**config.mk**
```make
export PLATFORM = asap7
export DESIGN_NAME = lcd_power_sequencer
export DESIGN_NICKNAME = d
export VERILOG_FILES = /design/src/rtl/lcd_power_sequencer.sv
export SDC_FILE = /design/constraint.sdc
export NUM_CORES = 1
export LEC_CHECK = 0
export BUFFER_PORTS_ARGS = -buffer_cell BUFx4_ASAP7_75t_R
export CAP_MARGIN = 0
export CORE_ASPECT_RATIO = 0.6
export CORE_MARGIN = 0.75
export CORE_UTILIZATION = 35
export CORNER = TC
export CTS_CLUSTER_DIAMETER = 8
export DETAILED_ROUTE_END_ITERATION = 8
export PLACE_DENSITY_LB_ADDON = 0.1
export RECOVER_POWER = 50
export SYNTH_ARGS = -nofsm -noshare
export SYNTH_HDL_FRONTEND = slang
export SYNTH_SLANG_ARGS = --single-unit
```
**constraint.sdc**
```tcl
# times in ps, capacitances in fF
create_clock -name clock -period 360 [get_ports clock]
set_input_delay 54 -clock clock [delete_from_list [all_inputs] [get_ports clock]]
set_output_delay 54 -clock clock [all_outputs]
set_load 5 [all_outputs]
```
**src/rtl/lcd_power_sequencer.sv**
```systemverilog
// lcd_power_sequencer: LCD panel power-up/down sequencer; define LCD_BL_PWM_EN for PWM backlight with brightness input
module lcd_power_sequencer #(
    parameter int CNT_W     = 24,
    parameter int T_VDD     = 1000,
    parameter int T_BL      = 5000,
    parameter int N_FRAMES  = 3,
    parameter int T_OFF     = 10000,
    parameter int FRAME_TMO = 2000000
`ifdef LCD_BL_PWM_EN
    ,
    parameter int PWM_W     = 8
`endif
) (
    input  logic             clock,
    input  logic             reset,
    input  logic             power_on_req,
    input  logic             frame_start,
`ifdef LCD_BL_PWM_EN
    input  logic [PWM_W-1:0] brightness,
`endif
    output logic             panel_vdd_en,
    output logic             timing_en,
    output logic             disp_on,
    output logic             backlight_en,
    output logic             ready,
    output logic             busy,
    output logic             fault
);
    typedef enum logic [3:0] {
        OFF, VDD_UP, TIM_UP, DISP_UP, ON, BL_DN, DISP_DN, VDD_DN, OFF_HOLD
    } state_t;
    localparam logic [CNT_W-1:0] VDD_L  = CNT_W'((T_VDD     == 0 ? 1 : T_VDD)     - 1);
    localparam logic [CNT_W-1:0] BL_L   = CNT_W'((T_BL      == 0 ? 1 : T_BL)      - 1);
    localparam logic [CNT_W-1:0] OFF_L  = CNT_W'((T_OFF     == 0 ? 1 : T_OFF)     - 1);
    localparam logic [CNT_W-1:0] TMO_L  = CNT_W'((FRAME_TMO == 0 ? 1 : FRAME_TMO) - 1);
    localparam logic [CNT_W-1:0] FRM_L  = CNT_W'((N_FRAMES  == 0 ? 1 : N_FRAMES)  - 1);
    state_t           state_q, state_d;
    logic [CNT_W-1:0] cnt_q, cnt_d, frm_q, frm_d;
    logic             fault_q, fault_d;
    logic             on_lvl;
    always_comb begin
        state_d = state_q;
        cnt_d   = cnt_q + CNT_W'(~&cnt_q);
        frm_d   = frm_q;
        fault_d = fault_q;
        case (state_q)
            OFF: if (power_on_req) begin
                state_d = VDD_UP;
                fault_d = 1'b0;
            end
            VDD_UP:   state_d = !power_on_req ? VDD_DN : (cnt_q == VDD_L ? TIM_UP : VDD_UP);
            DISP_UP:  state_d = !power_on_req ? DISP_DN : (cnt_q == BL_L ? ON : DISP_UP);
            ON:       state_d = !power_on_req ? BL_DN : ON;
            BL_DN:    state_d = cnt_q == BL_L ? DISP_DN : BL_DN;
            VDD_DN:   state_d = cnt_q == VDD_L ? OFF_HOLD : VDD_DN;
            OFF_HOLD: state_d = cnt_q == OFF_L ? OFF : OFF_HOLD;
            TIM_UP, DISP_DN: begin
                // frame counting with watchdog; an abort in TIM_UP wins over a same-cycle exit
                if (state_q == TIM_UP && !power_on_req)
                    state_d = VDD_DN;
                else if (frame_start) begin
                    cnt_d = '0;
                    frm_d = frm_q + CNT_W'(~&frm_q);
                    if (frm_q >= FRM_L)
                        state_d = state_q == TIM_UP ? DISP_UP : VDD_DN;
                end else if (cnt_q == TMO_L) begin
                    fault_d = 1'b1;
                    state_d = VDD_DN;
                end
            end
            default: state_d = OFF;
        endcase
        if (state_d != state_q) begin
            cnt_d = '0;
            frm_d = '0;
        end
    end
    always_ff @(posedge clock) begin
        if (reset) begin
            state_q <= OFF;
            cnt_q   <= '0;
            frm_q   <= '0;
            fault_q <= 1'b0;
        end else begin
            state_q <= state_d;
            cnt_q   <= cnt_d;
            frm_q   <= frm_d;
            fault_q <= fault_d;
        end
    end
    assign panel_vdd_en = state_q != OFF && state_q != OFF_HOLD;
    assign timing_en    = state_q inside {TIM_UP, DISP_UP, ON, BL_DN, DISP_DN};
    assign disp_on      = state_q inside {DISP_UP, ON, BL_DN};
    assign ready        = state_q == ON;
    assign busy         = state_q != OFF && state_q != ON;
    assign fault        = fault_q;
    assign on_lvl       = state_q == ON;
`ifdef LCD_BL_PWM_EN
    logic [PWM_W-1:0] p_q, p_d;
    assign p_d = p_q + 1'b1;
    always_ff @(posedge clock) begin
        if (reset)
            p_q <= '0;
        else
            p_q <= p_d;
    end
    assign backlight_en = on_lvl && (p_q < brightness);
`else
    assign backlight_en = on_lvl;
`endif
endmodule
```
==> out/results.ini, run 1 <==
[timing]
max_slew_margin_pct=78.4
setup_viol=0
rsz0062_at_grt=yes
fin_skew_ps=4.97
hold_viol_final=0
slew_violations=0
setup_ws_ps=7.66
worstMarginPinSlew_ps=69.2
holdWs_ps=12.5
fmax_ghz=2.84
fin_crit_ps=352
fin_crit_sh_pct=97.9

[floorplanning]
die_area_um2=172
rows=32
core_area_um2=129
start_util_pct=36.4
die_h_um=10.5
die_w_um=16.4
pin_count=11

[grt]
first_global_vias=2983
grt_first_pass_wirelength_mm=1.46
grt.overflow.total=0
grt_max_degree=28
track_usage_pct=6.64

[final_layout]
syn_to_final_growth_pct=15.8
n_antenna_cell=0
nets=421
layout-drive-gt1-share_pct=37.9
multiInputGateArea_um2=27.6
fillerInstances=626
stdcell_count=481
seqCellArea_um2=15.5

[critical_path]
ff2ff_path_depth=8
crit_path_max_fanout=14
cp-start-kind=flop
cp.arrival_ps=399
endpoint_kind=flop
required_ps=406
critPathKind=reg2reg
r2r_end=cnt_q[9]
r2r-start=cnt_q[22]
rrSetupSlack_ps=8

[routing]
drt-vias-per-instance=7.29
drt-total-wl_um=951
dr.pass1.iters=4
ant_nets=0
vias=3506
post-route-drc-count=0
wl_per_cell_um=1.98
drt_iter0_drc=96

[min_path]
hp-class=in2reg
whs_path_depth=2
hold_end=state_q[0]
hp-start=reset

[clock_tree]
clockBufferDepth=2
clk_pin_slew_ps=31
clkLatencyLatePin_ps=60
h-tree-depth=2
cts_buffers=5
cts_root_buffer=BUFx4
cts_tree=built
cts_num_sinks=53

[logic_synthesis]
synthSimpleGateAreaFrac_pct=39.5
yosysUniqueCellTypes=38
synth_comb_area_leader=simple AND/OR/NAND/NOR gates
syn_area_um2=46.8
ys_ff_latch=53
synthAdderAreaFrac_pct=0
syn_nets=361
syn_inst=357
synth-compound-area-share_pct=11.0
yosysWarnings=1
post_synth.cell_area_avg_um2=0.131
synth-xor-area-share_pct=8.34
yosysSeqAreaShare_pct=33.0

[placement]
port_buffers=10
pre_cts_slack_ps=5.50
dp_hpwl_um=714
dp.cells=471
gp_congestion=0.567

[pwr]
sw_frac_of_total_pct=40.6
p_leak_nw=58.2
switchingPower_w=0.000231
power_frac_comb_pct=49.6
p_clk_share_pct=16.5
p_seq_share_pct=33.9
power.density_nw_per_um2=10500
irDropWorstVdd_v=0.00388
p_int_w=0.000339

[run]
maxCapViolCount=0

[outcome]
status=completed

[worst max-delay path, cell delays in order (launching register included)]
cell and delay [ps]:
DFFHQNx1 59, AND4x2 49, AND5x1 43, AO21x1 20, AO221x2 35, OR3x1 18, AND4x2 43, BUFx10 29
AND4x2 36
[worst max-delay path by stage]
| stage | cells past startpoint | end | startpoint | slack (ps) |
|---|---|---|---|---|
| final | 8 | cnt_q[9] | cnt_q[22] | 8 |
| after floorplan | 8 | frm_q[19] | frm_q[15] | 4 |
| after global placement | 8 | frm_q[18] | cnt_q[22] | 8 |
| after detailed placement | 8 | frm_q[18] | cnt_q[22] | 5 |
| after global routing | 8 | cnt_q[9] | cnt_q[16] | -0.7 |
| after CTS | 5 | timing_en | state_q[1] | 3 |
[cell families after synthesis]
family | Yosys count
buffers and inverters | 55
AND/OR/NAND/NOR | 179
AO/OA/AOI/OAI | 46
XOR/XNOR | 24
flip-flops | 53
[stage by stage]
| step | TNS (ps) | total power (W) | util, % | cell area (um2) |
|---|---|---|---|---|
| floorplan | 0 | 0.000449 | - | 46.8 |
| global placement | 0 | 0.000479 | 41.2 | 53.1 |
| detailed placement | 0 | 0.000478 | 41.2 | 53.1 |
| CTS | 0 | 0.000567 | 41.8 | 53.9 |
| global route | -0.964 | 0.000592 | 42.1 | 54.3 |
| finish | 0 | 0.000570 | 42.1 | 54.3 |
[layer usage]
metal | track usage, % | up-vias | wire [um]
M5 | 0.928 | 0 | 7
M6 | 0 | 0 | 0
M3 | 10.0 | 139 | 372
M2 | 19.8 | 1936 | 499
M4 | 1.76 | 10 | 71
M7 | 0 | - | 0
M1 | - | 1421 | -
[placed cells by master, fill, tap and decap left out, types with 2 or more instances in the layout]
cell	netlist	final
XOR2x1	4	4
OR5x1	9	9
DFFHQNx1	53	52
OR4x1	18	17
INVx1	33	33
OA211x2	5	5
BUFx3	4	59
NAND2x1	8	8
BUFx10	0	2
OAI22x1	2	2
NAND3x1	4	4
OR3x1	16	16
AND2x2	11	11
AO21x1	6	6
AND4x2	5	6
XNOR2x2	11	11
AND3x2	5	5
AND3x4	5	5
BUFx4	0	15
AND5x1	11	11
OR2x2	7	7
AOI21x1	4	4
OA21x2	10	10
AND3x1	21	21
OAI21x1	15	15
AND4x1	38	37
XOR2x2	9	9
BUFx6f	4	4
NOR2x1	17	17
OR4x2	1	2
[cell type report]
class	count	area share, %
flip-flops and latches	53	28.5
clock inverters	1	0.134
inverters	33	2.66
well taps	64	3.44
clock buffers	6	1.32
repair buffers	75	13.1
multi-input cells	249	50.9
[power groups by stage]
stage                     Combinational [W]  Sequential (W)  Clock [W]
final                              0.000283        0.000193  0.0000939
after global routing               0.000296        0.000194   0.000102
after CTS                          0.000278        0.000193  0.0000967
after detailed placement           0.000278        0.000201          0
after global placement             0.000278        0.000201          0
after floorplan                    0.000252        0.000197          0
[synth_stat cells]
| master | instances | area share (%) |
|---|---|---|
| OR2x2 | 7 | 1.3 |
| NAND3x1 | 4 | 1.4 |
| XOR2x1 | 4 | 1.5 |
| INVx1 | 33 | 3.1 |
| BUFx12f | 2 | 1.1 |
| AND4x2 | 5 | 1.2 |
| BUFx6f | 4 | 1.2 |
| BUFx2 | 11 | 1.7 |
| OR4x1 | 18 | 3.9 |
| AO21x2 | 1 | 0.22 |
| OAI21x1 | 15 | 3.7 |
| AND5x1 | 11 | 2.7 |
| NAND2x1 | 8 | 1.5 |
| AOI21x1 | 4 | 1.0 |
| AO22x1 | 1 | 0.28 |
| AND4x1 | 38 | 8.3 |
| BUFx3 | 4 | 0.75 |
| OA211x2 | 5 | 1.2 |
| XNOR2x2 | 11 | 3.8 |
| OAI22x1 | 2 | 0.62 |
| NAND3x2 | 1 | 0.62 |
| AO32x1 | 1 | 0.25 |
| OR3x1 | 16 | 3.0 |
| AND3x4 | 5 | 2.2 |
| AND3x2 | 5 | 1.1 |
| DFFHQNx1 | 53 | 33 |
| OA21x2 | 10 | 2.2 |
| NOR3x1 | 1 | 0.34 |
| AND2x2 | 11 | 2.1 |
| BUFx4f | 1 | 0.25 |
| NOR2x1 | 17 | 3.2 |
| NAND2x2 | 1 | 0.31 |
| AO221x2 | 1 | 0.34 |
| OR4x2 | 1 | 0.25 |
| OR5x1 | 9 | 2.2 |
| AO21x1 | 6 | 1.1 |
| XOR2x2 | 9 | 3.1 |
| AND3x1 | 21 | 3.9 |
[sequential cells by signal (all words and copies together) (netlist names)]
signal   count
cnt_q       24
frm_q       24
state_q      4
fault        1
[what timing repair did]
action | CTS | global route
endpoints found under the setup margin | 0 | 19
gates resized for setup | 0 | 5
setup buffers | 0 | 2
hold buffers | 0 | 0
(Power assumes the default switching activity.)
==> inputs of run 2 (changes only) <==
CORE_ASPECT_RATIO = not set   (was 0.6)
==> run 2 against run 1 <==
Effect of this change: global-route usage increased by 0.56 points; critical path type unchanged; critical path depth unchanged; hold slack got worse by 1.8 ps; sequential cell count unchanged; core utilization decreased by 0.28 points; combinational power decreased by 3%.
==> out/results.ini, run 2 (synthesis results as in run 1) <==
[placement]
port_buffers=10
dp_hpwl_um=696
gp_congestion=0.533
placed_area_um2=53.0

[critical_path]
critPathKind=reg2reg
cp-start-kind=flop
cp.arrival_ps=408
required_ps=410
critPathBufInv=1
critPathSlowestCell=DFFHQNx1
cpMostUsedCell=AND4x2
crit_cells=8
crit_path_max_fanout=16
path_delay_family=simple AND/OR/NAND/NOR gates
ff2ff_path_depth=8
critPathLaunch=cnt_q[0]
critical_path.endpoint=cnt_q[8]
r2r-start=cnt_q[0]
rrSetupSlack_ps=2
max_stage_delay_ps=68
r2r_end=cnt_q[8]
endpoint_kind=flop
cp_cell_sequence=NOR3x1, AND5x1, AO21x1, AO221x2, OR3x1, AND4x2, BUFx10, AND4x2

[timing]
hold_viol_final=0
fin_crit_sh_pct=99.5
setup_viol=0
worstMarginPinSlew_ps=67.5
holdWs_ps=10.7
slew_violations=0
fin_crit_ps=358
rsz0062_at_grt=yes
max_slew_margin_pct=78.9
fin_skew_ps=5.41
fmax_ghz=2.79

[final_layout]
layout-drive-gt1-share_pct=37.2
nets=417
design_area_um2=54.9
n_antenna_cell=0
multiInputGateArea_um2=27.6
fillerInstances=665
reg_top3=cnt_q x24, frm_q x24, state_q x4
mostFrequentLayoutCell=BUFx3
seqCellArea_um2=15.5
syn_to_final_growth_pct=17.1
final_cell_mix=55 x BUFx3, 53 x DFFHQNx1, 36 x AND4x1, 33 x INVx1, 21 x AND3x1

[pwr]
p_total_w=0.000586
irDropWorstVdd_v=0.00359
p_leak_nw=58.1
power.density_nw_per_um2=10700

[clock_tree]
cts_root_buffer=BUFx4
clk_pin_slew_ps=31
h-tree-depth=2
cts_tree=built
cts_num_sinks=53
cts_buffers=5
clkLatencyLatePin_ps=62
clockBufferDepth=2

[routing]
post-route-drc-count=0
drt-total-wl_um=954
drt-vias-per-instance=6.92
vias=3447
dr.pass1.iters=2
wl_per_cell_um=1.92
ant_nets=0
drt_iter0_drc=44

[floorplanning]
die_area_um2=171
core_area_um2=131
die_h_um=13.1
pin_count=11
die_w_um=13.1
start_util_pct=35.7
rows=42

[grt]
grt_max_degree=33
track_usage_pct=7.19
grt_first_pass_wirelength_mm=1.55
grt.overflow.total=0
first_global_vias=3272

[min_path]
hp-class=in2reg

[run]
maxCapViolCount=0

[outcome]
status=completed

run 2: power breakdown:
group / leakage, nW / internal (W) / switching (W)
Clock: 1.53 / 0.0000591 / 0.0000598
Combinational: 45.0 / 0.000110 / 0.000164
Sequential: 11.6 / 0.000184 / 0.0000103
run 2: worst min-delay path by stage:
stage	start	endpoint	slack (ps)	cells past startpoint
floorplan	reset	state_q[0]	51	1
global placement	fault	fault	71	2
detailed placement	fault	fault	70	2
CTS	reset	state_q[0]	9	2
global route	reset	state_q[0]	9	2
finish	reset	state_q[2]	11	2
run 2: per-stage QoR:
step           setup slack [ps]  cells  setup TNS, ps  util [%]
6_report                   1.64    498              0      41.9
2_1_floorplan              3.83    357              0         -
4_1_cts                  0.0126    492              0      41.4
3_3_place_gp               3.90    484              0      40.4
5_1_grt                   -3.71    498          -20.8      41.9
3_5_place_dp               2.19    484              0      40.4
run 2: cell type report:
type | instances | area share, %
Clock buffer | 7 | 1.94
Clock inverter | 1 | 0.133
Inverter | 33 | 2.63
Multi-Input combinational cell | 249 | 50.3
Sequential cell | 53 | 28.2
Tap cell | 84 | 4.47
Timing Repair Buffer | 71 | 12.3
run 2: worst reg2reg max path: stages, from the launching register on:
cell and delay (ps):
DFFHQNx1 68, NOR3x1 31, AND5x1 53, AO21x1 21
AO221x2 35, OR3x1 19, AND4x2 46, BUFx10 32
AND4x2 43
run 2: per-layer routing:
layer | GRT usage [%] | wire length, um | vias to the layer above
M7 | 0 | 0 | -
M6 | 0 | 0 | 0
M5 | 1.59 | 11 | 0
M4 | 1.63 | 38 | 10
M3 | 14.2 | 455 | 86
M2 | 17.5 | 448 | 1937
M1 | - | - | 1414
run 2: what timing repair did:
item | CTS | global route
pin swaps | 1 | 4
gates resized for setup | 2 | 5
cloned | 0 | 1
setup endpoints to repair | 2 | 39
hold buffers | 0 | 0
setup buffers | 0 | 5
